### src/rtl/fma_result_normalizer_pkg.sv
// Shared widths, flag bit positions and beat types for the FMA result normalizer.
package fma_result_normalizer_pkg;

    localparam int EXP_WIDTH = 8;
    localparam int SIG_WIDTH = 23;
    localparam int SUM_WIDTH = 76;
    localparam int BIAS      = 127;

    // Bit positions inside the {overflow, tiny, zero} flag vector
    localparam int OVF_BIT  = 2;
    localparam int TINY_BIT = 1;
    localparam int ZERO_BIT = 0;

    // Leading-zero count spans 0..SUM_WIDTH inclusive
    localparam int LZC_WIDTH = $clog2(SUM_WIDTH + 1);

    // Signed exponent arithmetic needs two extra bits: one for the +1 carry, one for sign
    localparam int EN_WIDTH = EXP_WIDTH + 2;

    // Shift amount is either lzc or in_exp, so it must hold the wider of the two
    localparam int SHIFT_WIDTH = (EXP_WIDTH > LZC_WIDTH) ? EXP_WIDTH : LZC_WIDTH;

    // Lowest sum bit that lands in the significand after normalization
    localparam int SIG_LSB   = SUM_WIDTH - SIG_WIDTH - 1;
    localparam int GUARD_POS = SIG_LSB - 1;
    localparam int ROUND_POS = SIG_LSB - 2;

    typedef enum logic [1:0] {
        CLS_ZERO = 2'd0,
        CLS_OVF  = 2'd1,
        CLS_NORM = 2'd2,
        CLS_SUB  = 2'd3
    } norm_class_t;

    typedef struct packed {
        logic                   sign;
        logic [EXP_WIDTH-1:0]   exp;
        logic [SUM_WIDTH-1:0]   sum;
        logic                   sticky;
        logic [LZC_WIDTH-1:0]   lzc;
    } s1_beat_t;

    typedef struct packed {
        logic                   sign;
        logic [EXP_WIDTH-1:0]   exp;
        logic [SIG_WIDTH:0]     sig;
        logic [2:0]             grs;
        logic [2:0]             flags;
    } norm_beat_t;

endpackage

### src/rtl/fma_result_normalizer_leading_zero_counter.sv
// Parameterized leading-zero counter built as a balanced binary tree.
// The input is left-justified into a power-of-two leaf vector; each tree node
// merges a (all-zero, count) pair from its high and low halves.
// An all-zero input reports W.
module fma_result_normalizer_leading_zero_counter #(
    parameter int W  = 76,
    parameter int OW = $clog2(W + 1)
) (
    input  logic [W-1:0]  data_i,
    output logic [OW-1:0] lzc_o
);

    localparam int L  = (W > 1) ? $clog2(W) : 1;
    localparam int P  = 1 << L;
    localparam int CW = L + 1;

    logic [P-1:0] pad_s;

    // Left-justify the input so the zero padding sits below every real bit
    always_comb begin
        pad_s = '0;
        pad_s[P-1 -: W] = data_i;
    end

    for (genvar l = 0; l <= L; l++) begin : g_lvl
        localparam int N = P >> l;
        logic [N-1:0]    z_s;
        logic [N*CW-1:0] c_s;

        if (l == 0) begin : g_leaf
            assign z_s = ~pad_s;
            assign c_s = '0;
        end else begin : g_node
            for (genvar n = 0; n < N; n++) begin : g_pair
                logic          z_hi_s;
                logic          z_lo_s;
                logic [CW-1:0] c_hi_s;
                logic [CW-1:0] c_lo_s;

                assign z_hi_s = g_lvl[l-1].z_s[2*n+1];
                assign z_lo_s = g_lvl[l-1].z_s[2*n];
                assign c_hi_s = g_lvl[l-1].c_s[(2*n+1)*CW +: CW];
                assign c_lo_s = g_lvl[l-1].c_s[(2*n)*CW +: CW];

                assign z_s[n] = z_hi_s & z_lo_s;
                // A fully-zero high half contributes its whole span to the count
                assign c_s[n*CW +: CW] = z_hi_s ? (CW'(32'd1 << (l - 1)) + c_lo_s) : c_hi_s;
            end
        end
    end

    assign lzc_o = g_lvl[L].z_s[0] ? OW'(W) : OW'(g_lvl[L].c_s[CW-1:0]);

endmodule

### src/rtl/fma_result_normalizer.sv
// Post-addition normalizer for the FMA datapath.
// S1 captures the aligned sum together with its leading-zero count; S2 holds the
// normalized significand, exponent, guard/round/sticky and flags.
// Build option NORM_FTZ_EN: results that would be subnormal are flushed to zero.
module fma_result_normalizer
    import fma_result_normalizer_pkg::*;
(
    input  logic                 clk,
    input  logic                 rst,
    input  logic                 in_valid,
    output logic                 in_ready,
    input  logic                 in_sign,
    input  logic [EXP_WIDTH-1:0] in_exp,
    input  logic [SUM_WIDTH-1:0] in_sum,
    input  logic                 in_sticky,
    output logic                 out_valid,
    input  logic                 out_ready,
    output logic                 out_sign,
    output logic [EXP_WIDTH-1:0] out_exp,
    output logic [SIG_WIDTH:0]   out_sig,
    output logic [2:0]           out_grs,
    output logic [2:0]           out_flags
);

    localparam logic signed [EN_WIDTH-1:0] E_ONE = EN_WIDTH'(32'd1);
    localparam logic signed [EN_WIDTH-1:0] E_OVF = EN_WIDTH'((32'd1 << EXP_WIDTH) - 32'd1);

    logic                        s1_v_q;
    logic                        s1_v_d;
    s1_beat_t                    s1_q;
    s1_beat_t                    s1_d;
    logic                        s2_v_q;
    logic                        s2_v_d;
    norm_beat_t                  s2_q;
    norm_beat_t                  s2_d;

    logic                        s2_adv_s;
    logic [LZC_WIDTH-1:0]        lzc_s;
    logic signed [EN_WIDTH-1:0]  e_n_s;
    norm_class_t                 class_s;
    logic [SHIFT_WIDTH-1:0]      shift_s;
    logic [SUM_WIDTH-1:0]        shifted_s;
    norm_beat_t                  res_s;

    fma_result_normalizer_leading_zero_counter #(
        .W  (SUM_WIDTH),
        .OW (LZC_WIDTH)
    ) u_lzc (
        .data_i (in_sum),
        .lzc_o  (lzc_s)
    );

    // S2 can take a new beat when empty or when its beat leaves this cycle
    assign s2_adv_s = !s2_v_q || out_ready;
    // S1 can take a new beat when empty or when its beat moves into S2
    assign in_ready = !s1_v_q || s2_adv_s;

    assign e_n_s = $signed(EN_WIDTH'(s1_q.exp)) + E_ONE - $signed(EN_WIDTH'(s1_q.lzc));

    // Classify the S1 beat and choose how far to shift its sum
    always_comb begin
        class_s = CLS_NORM;
        shift_s = SHIFT_WIDTH'(s1_q.lzc);
        if (s1_q.sum == '0) begin
            class_s = CLS_ZERO;
        end else if (e_n_s >= E_OVF) begin
            class_s = CLS_OVF;
        end else if (e_n_s >= E_ONE) begin
            class_s = CLS_NORM;
        end else begin
            // Gradual underflow: shift only as far as the exponent allows
            class_s = CLS_SUB;
            shift_s = SHIFT_WIDTH'(s1_q.exp);
        end
    end

    assign shifted_s = s1_q.sum << shift_s;

    // Build the normalized result fields for the S1 beat
    always_comb begin
        res_s      = '0;
        res_s.sign = s1_q.sign;
        case (class_s)
            CLS_ZERO: begin
                res_s.grs             = {2'b00, s1_q.sticky};
                res_s.flags[ZERO_BIT] = 1'b1;
            end
            CLS_OVF: begin
                res_s.exp            = '1;
                res_s.flags[OVF_BIT] = 1'b1;
            end
            CLS_NORM: begin
                res_s.exp = e_n_s[EXP_WIDTH-1:0];
                res_s.sig = shifted_s[SUM_WIDTH-1 -: SIG_WIDTH+1];
                res_s.grs = {shifted_s[GUARD_POS], shifted_s[ROUND_POS],
                             (|shifted_s[ROUND_POS-1:0]) | s1_q.sticky};
            end
            CLS_SUB: begin
`ifdef NORM_FTZ_EN
                res_s.flags[TINY_BIT] = 1'b1;
                res_s.flags[ZERO_BIT] = 1'b1;
`else
                res_s.sig = shifted_s[SUM_WIDTH-1 -: SIG_WIDTH+1];
                res_s.grs = {shifted_s[GUARD_POS], shifted_s[ROUND_POS],
                             (|shifted_s[ROUND_POS-1:0]) | s1_q.sticky};
                res_s.flags[TINY_BIT] = 1'b1;
`endif
            end
            default: begin
                res_s = '0;
            end
        endcase
    end

    // S1 next state: capture an accepted input beat with its leading-zero count
    always_comb begin
        s1_v_d = s1_v_q;
        s1_d   = s1_q;
        if (in_ready) begin
            s1_v_d = in_valid;
            if (in_valid) begin
                s1_d.sign   = in_sign;
                s1_d.exp    = in_exp;
                s1_d.sum    = in_sum;
                s1_d.sticky = in_sticky;
                s1_d.lzc    = lzc_s;
            end else begin
                s1_d = s1_q;
            end
        end else begin
            s1_v_d = s1_v_q;
        end
    end

    // S2 next state: load the normalized beat, otherwise hold outputs stable
    always_comb begin
        s2_v_d = s2_v_q;
        s2_d   = s2_q;
        if (s2_adv_s) begin
            s2_v_d = s1_v_q;
            if (s1_v_q) begin
                s2_d = res_s;
            end else begin
                s2_d = s2_q;
            end
        end else begin
            s2_v_d = s2_v_q;
        end
    end

    // Pipeline registers with synchronous reset
    always_ff @(posedge clk) begin
        if (rst) begin
            s1_v_q <= 1'b0;
            s1_q   <= '0;
            s2_v_q <= 1'b0;
            s2_q   <= '0;
        end else begin
            s1_v_q <= s1_v_d;
            s1_q   <= s1_d;
            s2_v_q <= s2_v_d;
            s2_q   <= s2_d;
        end
    end

    assign out_valid = s2_v_q;
    assign out_sign  = s2_q.sign;
    assign out_exp   = s2_q.exp;
    assign out_sig   = s2_q.sig;
    assign out_grs   = s2_q.grs;
    assign out_flags = s2_q.flags;

endmodule

### config.mk
export PLATFORM = asap7
export DESIGN_NAME = fma_result_normalizer
export DESIGN_NICKNAME = d
export VERILOG_FILES = /design/src/rtl/fma_result_normalizer_pkg.sv /design/src/rtl/fma_result_normalizer_leading_zero_counter.sv /design/src/rtl/fma_result_normalizer.sv
export SDC_FILE = /design/constraint.sdc
export NUM_CORES = 1
export LEC_CHECK = 0
export BUFFER_PORTS_ARGS = -buffer_cell BUFx2_ASAP7_75t_R
export CAP_MARGIN = 0
export CELL_PAD_IN_SITES_DETAIL_PLACEMENT = 1
export CELL_PAD_IN_SITES_GLOBAL_PLACEMENT = 1
export CORE_MARGIN = 1
export CORE_UTILIZATION = 33
export CORNER = BC
export CTS_CLUSTER_SIZE = 12
export DETAILED_ROUTE_END_ITERATION = 8
export GPL_TIMING_DRIVEN = 0
export PLACE_DENSITY = 0.61
export SLEW_MARGIN = 10
export SYNTH_ARGS = -nofsm -noshare
export SYNTH_HDL_FRONTEND = slang
export SYNTH_HIERARCHICAL = 1
export SYNTH_MINIMUM_KEEP_SIZE = 0
export SYNTH_SLANG_ARGS = --single-unit
### constraint.sdc
# times in ps, capacitances in fF
create_clock -name clk -period 550 [get_ports clk]
set_input_delay 82.5 -clock clk [delete_from_list [all_inputs] [get_ports clk]]
set_output_delay 82.5 -clock clk [all_outputs]
set_load 3 [all_outputs]
==> run_results.csv, run 1 <==
group,metric,value,unit
sta,fin_crit_sh,1.003,
grt,first_global_vias,17219,
place,place_congestion,0.6482,
cts,clock_path_buffers,2,
cts,clk_pin_slew,14,ps
cts,htree_num_levels,4,
yosys,synth_cell_types,48,
yosys,async_flop_share,0,
cells_and_area,final_cell_mix,"BUFx2, OA211x2, AO21x1, DFFHQNx1, INVx1",
power_and_ir_drop,powerDensity,11990,nW/um^2
place,dp_hpwl,6.805,mm
sta,slew_violations,0,
grt,grt_max_degree,17,
detailed_routing,drt_iter0_drc,540,
floorplan,die_h,27.12,um
grt,grt-ovfl-total,0,
power_and_ir_drop,p_leak,141.1,nW
sta,final.setup_skew,17.65,ps
cts,holdBufCountCts,0,
sta,relSlewSlack,0.7280,
yosys,syn_nets,1795,
detailed_routing,via_per_inst,9.491,
cts,cts_buffers,17,
sta,tightest_slew,87.05,ps
cells_and_area,diodes,0,
yosys,ys_warn_count,33,
place,dp_slack,-75.28,ps
floorplan,dieArea,735.4,um^2
place,place_area,222.9,um^2
detailed_routing,drc,0,
grt,track_usage,0.1291,
sta,hold_violations,0,
grt,grt_first_pass_wirelength,11.30,mm
sta,max_freq,1812,MHz
status,status,"complete, but fails checks",
detailed_routing,num_vias,19770,
critical_path,required,616,ps
flow_run,cap_violations,0,
detailed_routing,antenna_left,0,
min_path,hp-class,"in -> reg",
cts,clock-sinks,134,
yosys,synth_area,208.2,um^2
yosys,ys_seq_area_frac,0.1876,
cells_and_area,fillers,3747,
cts,clk_latency,73,ps
yosys,synth_cells,1703,
min_path,holdPathEnd,"out_sig[5]",
yosys,synth.avg_cell_area,0.1223,um^2
critical_path,reg2regPathDepth,23,
critical_path,crit_path_end_kind,"register",
detailed_routing,wl,8.124,mm
min_path,hold_start,"rst",
critical_path,timing.rr.end,"out_grs[0]",
cts,cts_tree,"done",
cts,cts-root-buf,"BUFx8",
cells_and_area,final_common_cell,"BUFx2",
yosys,ys.flop_type,"DFFHQNx1",
sta,period_needed,551.7,ps
floorplan,ios,131,
yosys,yosys.area.top_type,"DFFHQNx1",
yosys,ys_top_cells_by_area,"DFFHQNx1, OA211x2, AOI211x1",
sta,worst_slack,-1.729,ps
floorplan,die_width,27.12,um
cells_and_area,nets,1979,
place,place_inst,2015,
critical_path,critPathKind,"reg -> reg",
critical_path,critPathArrivalTime,618,ps
status,violations,"setup timing",
yosys,synth_top_cell_area_share,0.1876,
critical_path,crit_path_max_fanout,10,
place,io_buffer_count,128,
cells_and_area,fin_area,236.5,um^2
yosys,ys_ff_latch,134,
cells_and_area,area_growth,13.59,%
sta,setup_violations,1,
sta,hold_slack,24.91,ps
critical_path,reg2reg_setup_slack,-2,ps
critical_path,setup.worst_path.start_class,"register",
floorplan,rows,92,
cells_and_area,final_util,0.3800,
floorplan,core,622.4,um^2
cells_and_area,fin_cells,2083,
min_path,hold_path_depth,2,
detailed_routing,firstDrtPassIters,4,
critical_path,r2r-start,"s1_q[89]",
sta,rsz0062_at_grt,"true",
floorplan,initial_core_util,0.3346,
detailed_routing,routedWlPerCell,3.900,um
cells_and_area,drive_gt1_frac,0.4676,
power_and_ir_drop,irDropWorstVdd,0.003788,V
[cells by family after synthesis]
group                    after synthesis  share of synthesized area
AO/OA/AOI/OAI                        788                     0.4897
XOR/XNOR                              17                    0.01316
adder cells (fa/ha/maj)                2                   0.001961
buffers and inverters                284                    0.08752
flip-flops                           134                     0.1876
AND/OR/NAND/NOR                      478                     0.2200
[worst max path at each step]
| stage | from | end | slack, ps | cells past startpoint |
|---|---|---|---|---|
| 2_1_floorplan | s1_q[89] | out_grs[0] | 3 | 22 |
| 3_3_place_gp | s1_q[89] | out_sig[16] | -70 | 20 |
| 3_5_place_dp | s1_q[89] | out_sig[16] | -75 | 20 |
| 4_1_cts | s1_q[85] | out_grs[0] | -1 | 23 |
| 5_1_grt | s1_q[85] | out_grs[0] | -12 | 23 |
| 6_report | s1_q[89] | out_grs[0] | -2 | 23 |
[Yosys cell counts (8+ instances only)]
| library cell | instances |
|---|---|
| AND5x1 | 12 |
| AOI211x1 | 84 |
| XNOR2x2 | 11 |
| OR4x1 | 28 |
| BUFx2 | 136 |
| AO21x1 | 148 |
| AND3x1 | 36 |
| BUFx3 | 13 |
| AO211x2 | 44 |
| INVx1 | 124 |
| AO32x1 | 15 |
| AOI21x1 | 51 |
| NAND3x1 | 14 |
| NOR3x1 | 21 |
| AO221x1 | 26 |
| OAI21x1 | 25 |
| NOR2x1 | 46 |
| AOI221x1 | 8 |
| OA211x2 | 241 |
| AO31x2 | 10 |
| AND4x1 | 24 |
| OR3x1 | 86 |
| AO22x1 | 17 |
| OR2x2 | 32 |
| DFFHQNx1 | 134 |
| AND2x2 | 60 |
| OA33x2 | 32 |
| NAND2x1 | 107 |
| OA21x2 | 59 |
[critical path, cell delays in order (launching register included)]
cell and delay [ps]:
DFFHQNx2 45, INVx2 10, AND2x4 15, FAx1 40
INVx1 18, AO31x2 21, OA31x2 20, OA31x2 21
XNOR2x2 26, OR3x2 31, OAI21x1 26, BUFx6f 20
AO21x1 18, BUFx6f 19, BUFx6f 18, AOI221x1 26
BUFx3 21, OA33x2 24, OA211x2 31, AO22x1 25
NOR2x1 9, AND4x1 27, AO31x2 20, NAND2x2 6
[sequential cells by signal, indices dropped and copies added, names as in the netlist]
register   cells
out_flags      3
res_s          1
s1_q          92
out_sign       1
out_grs        3
out_sig       24
s1_v_q         1
out_exp        8
out_valid      1
[what timing repair did]
action,4_1_cts,5_1_grt
gates cloned,1,0
endpoints found under the setup margin,27,22
resized for setup,27,21
pin swaps,23,11
setup buffers,31,6
[area by class of cell]
class                   instances  area [um^2]  area share
flip-flops and latches        134        39.13      0.1654
well taps                     184        5.365     0.02268
plain buffers                 159        13.52     0.05714
clock inverters                 7        1.166    0.004931
repair buffers                166        12.90     0.05455
multi-input cells            1285        151.4      0.6401
clock buffers                  24        7.596     0.03211
inverters                     124        5.438     0.02299
[power breakdown]
| group | internal (mW) | switching [mW] | leakage (nW) |
|---|---|---|---|
| Sequential | 0.412 | 0.0364 | 21.8 |
| Combinational | 0.785 | 0.985 | 111 |
| Clock | 0.420 | 0.197 | 8.31 |
| Total | 1.62 | 1.22 | 141 |
[metal layers]
metal	wire [um]	up-vias	GRT usage	part of all wire
M1	-	6937	-	-
M5	323	4	0.03678	0.040
M4	684	199	0.03085	0.084
M6	3	0	0	0.00037
M7	0	-	0	0
M3	3839	1374	0.2553	0.47
M2	3274	11256	0.3049	0.40
[through the flow]
stage	setup TNS, ps	total power, mW
5_1_grt	-28.11	2.894
2_1_floorplan	0	1.832
6_report	-1.729	2.836
4_1_cts	-1.137	2.795
3_3_place_gp	-1360	2.139
3_5_place_dp	-1494	2.143
(Power assumes the default switching activity.)
==> run 2: changes to the inputs <==
--- a/config.mk
+++ b/config.mk
@@ -22,3 +22,4 @@
 export SYNTH_HIERARCHICAL = 1
 export SYNTH_MINIMUM_KEEP_SIZE = 0
 export SYNTH_SLANG_ARGS = --single-unit
+export TNS_END_PERCENT = 30
==> run 2 against run 1 <==
Compared with the run above:
- largest cell class unchanged
- count of clock-buffer cells in the layout unchanged
- largest power group unchanged
- non-clock buffer count decreased by 2
- critical endpoint unchanged
- via count decreased by 0.66%
- the run still ends with setup timing unresolved
- critical path type unchanged
- setup slack improved by 1.6 ps
==> run_results.csv, run 2 (synthesized netlist as in run 1, its figures left out) <==
group,metric,value,unit
status,status,"complete, but fails checks",
status,violations,"setup timing",
detailed_routing,wl_m2,3.298,mm
sta,max_freq,1818,MHz
sta,finalSetupTns,-0.1293,ps
detailed_routing,drc,0,
cts,htree_num_levels,4,
detailed_routing,via_per_inst,9.438,
place,place_congestion,0.6482,
floorplan,core,622.4,um^2
cts,clock-sinks,134,
cts,clk_latency,74,ps
critical_path,slowest_stage,"OR5x1",
critical_path,slowest_delay,43,ps
critical_path,crit_path_end_kind,"register",
floorplan,dieArea,735.4,um^2
cts,clock_path_buffers,2,
critical_path,crit_path_max_fanout,10,
flow_run,cap_violations,0,
critical_path,cp_num_buf_inv,6,
grt,grt-ovfl-total,0,
power_and_ir_drop,irDropWorstVdd,0.003784,V
critical_path,required,617,ps
floorplan,initial_core_util,0.3346,
cells_and_area,fin_cells,2081,
critical_path,crit_family,"compound AO/OA/AOI/OAI gates",
sta,final.setup_skew,18.72,ps
cells_and_area,largest_reg_flops,92,
detailed_routing,firstDrtPassIters,5,
cts,cts-root-buf,"BUFx8",
sta,worst_slack,-0.1293,ps
grt,use_m4,0.03085,
critical_path,cp_common_cell,"BUFx6f",
cts,clk_pin_slew,16,ps
critical_path,critPathArrivalTime,617,ps
detailed_routing,drt_iter0_drc,522,
detailed_routing,routedWlPerCell,3.900,um
cts,holdBufCountCts,0,
grt,grt_first_pass_wirelength,11.30,mm
critical_path,crit_chain,"BUFx6f > XNOR2x2 > OR2x2 > FAx1 > INVx1 > AOI221x1 > NOR2x1 > XNOR2x2 > OR5x1 > OAI21x1 > BUFx6f > AO21x1 > BUFx6f > BUFx6f > AOI221x1 > BUFx3 > OA33x2 > OA211x2 > OAI21x1 > AO31x2 > AND4x1 > OA22x2 > NAND2x2",
cells_and_area,nets,1977,
cells_and_area,final_util,0.3796,
power_and_ir_drop,p_leak,140.8,nW
cells_and_area,drive_gt1_frac,0.4665,
power_and_ir_drop,powerDensity,11990,nW/um^2
grt,grt_max_degree,17,
detailed_routing,antenna_left,0,
detailed_routing,wl,8.116,mm
cells_and_area,area_growth,13.46,%
sta,setup_violations,1,
cells_and_area,final_common_cell,"BUFx2",
sta,relSlewSlack,0.7217,
floorplan,ios,131,
sta,tightest_slew,89.06,ps
floorplan,die_width,27.12,um
critical_path,critPathKind,"reg -> reg",
critical_path,setup.worst_path.start_class,"register",
min_path,hp-class,"in -> reg",
grt,track_usage,0.1291,
cells_and_area,fin_area,236.3,um^2
grt,use_m2,0.3049,
floorplan,rows,92,
sta,rsz0062_at_grt,"true",
cells_and_area,regMostFlops,"s1_q",
place,place_area,222.9,um^2
detailed_routing,num_vias,19640,
floorplan,die_h,27.12,um
cts,cts_buffers,17,
detailed_routing,route.m3.wl,3.831,mm
place,place_inst,2015,
place,io_buffer_count,128,
grt,m3_usage,0.2553,
place,dp_hpwl,6.805,mm
cts,cts_tree,"done",
sta,hold_violations,0,
sta,period_needed,550.1,ps
cells_and_area,diodes,0,
cells_and_area,final_cell_mix,"BUFx2, OA211x2, AO21x1, DFFHQNx1, INVx1",
detailed_routing,route.m4.wl,661,um
grt,busiest_layer,"M2",
sta,fin_crit_sh,1.000,
grt,first_global_vias,17219,
sta,slew_violations,0,
[run 2: cell types whose count changed in the layout (fill, tap and decap cells not counted), sizes merged]
cell / change
BUF: -2
[run 2: per-stage QoR]
| step | hold WS, ps | worst slack, ps | total power [mW] |
|---|---|---|---|
| 2_1_floorplan | 34.02 | 2.768 | 1.832 |
| 3_3_place_gp | 35.18 | -70.26 | 2.139 |
| 3_5_place_dp | 35.65 | -75.28 | 2.143 |
| 4_1_cts | 30.32 | -1.137 | 2.795 |
| 5_1_grt | 26.03 | -11.06 | 2.891 |
| 6_report | 24.22 | -0.1293 | 2.832 |
[run 2: area by class of cell]
type,instances,area (um^2)
fillers,3745,386.1
multi-input cells,1285,151.4
flip-flops and latches,134,39.13
plain buffers,159,13.44
repair buffers,164,12.73
clock buffers,24,7.596
inverters,124,5.438
well taps,184,5.365
clock inverters,7,1.166
[run 2: repair_timing]
item / in CTS / in global routing
setup buffers: 31 / 4
pin swaps: 23 / 10
resized for setup: 27 / 17
setup endpoints to repair: 27 / 22
cloned: 1 / 0
[run 2: layer usage]
layer / part of all wire / vias to the layer above
M4: 0.081 / 194
M3: 0.47 / 1332
M2: 0.41 / 11179
M5: 0.040 / 2
M6: 0.00025 / 0
M7: 0 / -
M1: - / 6933
[run 2: worst paths after layout]
check / start / to / slack, ps / cells after the start
worst max-delay path: s1_q[85] / out_grs[0] / -0.1 / 23
worst min-delay path: rst / out_sig[5] / 24 / 2
worst min register to register: out_sig[14] / out_sig[14] / 36 / 1
worst max register to register: s1_q[85] / out_grs[0] / -0.1 / 23
[run 2: worst register-to-register path, stage delays in order, from the launching register on]
cell and delay, ps:
DFFHQNx1 43, BUFx6f 16, XNOR2x2 26, OR2x2 19
FAx1 20, INVx1 15, AOI221x1 20, NOR2x1 15
XNOR2x2 23, OR5x1 44, OAI21x1 33, BUFx6f 21
AO21x1 19, BUFx6f 19, BUFx6f 19, AOI221x1 31
BUFx3 21, OA33x2 25, OA211x2 31, OAI21x1 17
AO31x2 20, AND4x1 26, OA22x2 21, NAND2x2 6
[run 2: power by group]
part	switching (mW)	internal (mW)	leakage [nW]	total (mW)
Sequential	0.0365	0.412	21.8	0.448
Clock	0.197	0.420	8.31	0.617
Combinational	0.984	0.783	111	1.77
Total	1.22	1.61	141	2.83
==> run 3: changes to the inputs <==
--- a/config.mk
+++ b/config.mk
@@ -15,7 +15,7 @@
 export CTS_CLUSTER_SIZE = 12
 export DETAILED_ROUTE_END_ITERATION = 8
 export GPL_TIMING_DRIVEN = 0
-export PLACE_DENSITY = 0.61
+export PLACE_DENSITY = 0.59
 export SLEW_MARGIN = 10
 export SYNTH_ARGS = -nofsm -noshare
 export SYNTH_HDL_FRONTEND = slang
==> constraint.sdc (replaced) <==
# times in ps, capacitances in fF
create_clock -name clk -period 660 [get_ports clk]
set_input_delay 99 -clock clk [delete_from_list [all_inputs] [get_ports clk]]
set_output_delay 99 -clock clk [all_outputs]
set_load 3 [all_outputs]
==> run 3 against run 2 <==
Compared with the run above:
- register-to-register slack improved by 14 ps
- critical path depth fell by 3
- clock skew rose by 4.3 ps
- largest cell class unchanged
- the run now ends clean
- combinational power fell by 19%
- hold slack improved by 11 ps
==> run_results.csv, run 3 (synthesized netlist as in run 1, its figures left out) <==
group,metric,value,unit
cts,cts_buffers,17,
cells_and_area,area_growth,11.08,%
cts,holdBufCountCts,0,
sta,slew_violations,0,
power_and_ir_drop,pwr-share-comb,0.619,
cts,clock_path_buffers,2,
cells_and_area,seqCellArea,39.07,um^2
power_and_ir_drop,power.net_switching,0.9976,mW
power_and_ir_drop,power_frac_seq,0.162,
grt,grt_first_pass_wirelength,11.38,mm
detailed_routing,num_vias,19561,
status,status,"completed",
critical_path,critPathArrivalTime,712,ps
critical_path,crit_path_max_fanout,10,
grt,track_usage,0.1301,
power_and_ir_drop,internal_power,1.310,mW
critical_path,r2r-start,"s1_q[89]",
cts,cts_tree,"done",
detailed_routing,antenna_left,0,
critical_path,setup.worst_path.start_class,"register",
critical_path,slowest_delay,75,ps
sta,final.setup_skew,23.06,ps
detailed_routing,firstDrtPassIters,4,
detailed_routing,route.m3.wl,3.968,mm
detailed_routing,wl_m2,3.290,mm
cells_and_area,multi_input_area,150.9,um^2
sta,setup_violations,0,
power_and_ir_drop,pwr-share-clk,0.219,
power_and_ir_drop,sw_frac_of_total,0.4323,
cells_and_area,diodes,0,
cells_and_area,nets,1942,
power_and_ir_drop,p_leak,135.8,nW
grt,grt_max_degree,17,
cells_and_area,final_util,0.3717,
place,dp_slack,32.10,ps
sta,max_freq,1548,MHz
cts,cts-root-buf,"BUFx8",
cts,clk_pin_slew,11,ps
cells_and_area,fillers,3707,
detailed_routing,wl,8.154,mm
cts,clk_latency,76,ps
sta,relSlewSlack,0.6939,
cts,clock-sinks,134,
power_and_ir_drop,powerDensity,9977,nW/um^2
sta,period_needed,645.9,ps
floorplan,ios,131,
place,io_buffer_count,128,
cells_and_area,final_cell_mix,"BUFx2, OA211x2, AO21x1, DFFHQNx1, INVx1",
flow_run,cap_violations,0,
critical_path,reg2regPathDepth,20,
cells_and_area,regMostFlops,"s1_q",
place,dp_hpwl,6.864,mm
floorplan,die_h,27.12,um
critical_path,crit_end,"out_grs[0]",
sta,tightest_slew,97.95,ps
detailed_routing,route.m4.wl,707,um
floorplan,dieArea,735.4,um^2
critical_path,required,726,ps
critical_path,crit_path_end_kind,"register",
sta,hold_violations,0,
floorplan,core,622.4,um^2
place,place_congestion,0.6508,
detailed_routing,drc,0,
cells_and_area,drive_gt1_frac,0.4501,
floorplan,initial_core_util,0.3346,
sta,finalSetupTns,0,ps
cells_and_area,final_common_cell,"BUFx2",
critical_path,crit_family,"compound AO/OA/AOI/OAI gates",
critical_path,cp_num_buf_inv,4,
sta,fin_crit_sh,0.9787,
sta,rsz0062_at_grt,"false",
critical_path,reg2reg_setup_slack,14,ps
cts,cts_resized,0,
power_and_ir_drop,power,2.308,mW
critical_path,slowest_stage,"FAx1",
critical_path,crit_chain,"INVx1 > AND2x2 > FAx1 > INVx1 > AO31x2 > OA31x2 > OA31x2 > XNOR2x2 > OR3x2 > OAI21x1 > AOI21x1 > BUFx2 > BUFx2 > OR3x1 > NAND3x1 > AND4x1 > AO32x1 > AND5x1 > AO31x2 > NAND2x2",
sta,worst_slack,14.05,ps
critical_path,critPathKind,"reg -> reg",
floorplan,die_width,27.12,um
cells_and_area,largest_reg_flops,92,
detailed_routing,drt_iter0_drc,579,
critical_path,timing.rr.end,"out_grs[0]",
detailed_routing,routedWlPerCell,3.985,um
critical_path,cp-startpoint,"s1_q[89]",
grt,first_global_vias,16936,
cts,postCtsSetupBuffers,0,
floorplan,rows,92,
critical_path,worst-path-stages,20,
power_and_ir_drop,irDropWorstVdd,0.003062,V
min_path,hp-class,"reg -> reg",
cts,htree_num_levels,4,
detailed_routing,via_per_inst,9.561,
grt,grt-ovfl-total,0,
run 3: layout make-up:
class / count / share of cell area
plain buffers: 160 / 0.05534
clock buffers: 25 / 0.03315
clock inverters: 6 / 0.003089
inverters: 124 / 0.02345
multi-input cells: 1285 / 0.6525
flip-flops and latches: 134 / 0.1689
well taps: 184 / 0.02320
repair buffers: 128 / 0.04034
run 3: power groups by stage:
stage	Clock [mW]	Combinational [mW]	Sequential, mW
floorplan	0	1.15	0.373
global placement	0	1.41	0.381
detailed placement	0	1.41	0.382
CTS	0.505	1.41	0.374
global route	0.519	1.46	0.375
finish	0.505	1.43	0.374
run 3: worst min path at each step:
stage                  end  depth (start not counted)   startpoint  slack [ps]
3_3_place_gp   out_sig[14]                          1  out_sig[14]          35
6_report       out_sig[14]                          1  out_sig[14]          36
5_1_grt        out_sig[17]                          1  out_sig[17]          36
3_5_place_dp   out_sig[14]                          1  out_sig[14]          35
2_1_floorplan  out_sig[14]                          1  out_sig[14]          34
4_1_cts        out_sig[14]                          1  out_sig[14]          36
run 3: through the flow:
stage | hold WS, ps | cells | cell area [um^2]
after CTS | 35.68 | 2046 | 231.3
final | 35.51 | 2046 | 231.3
after detailed placement | 35.45 | 2015 | 222.9
after floorplan | 34.02 | 1703 | 208.2
after global placement | 35.06 | 2015 | 222.9
after global routing | 36.42 | 2046 | 231.3
run 3: metal layers:
layer  share of wire  global-route usage
M2              0.40              0.3108
M4             0.087             0.02822
M7                 0                   0
M6                 0                   0
M3              0.49              0.2664
M5             0.023             0.02365
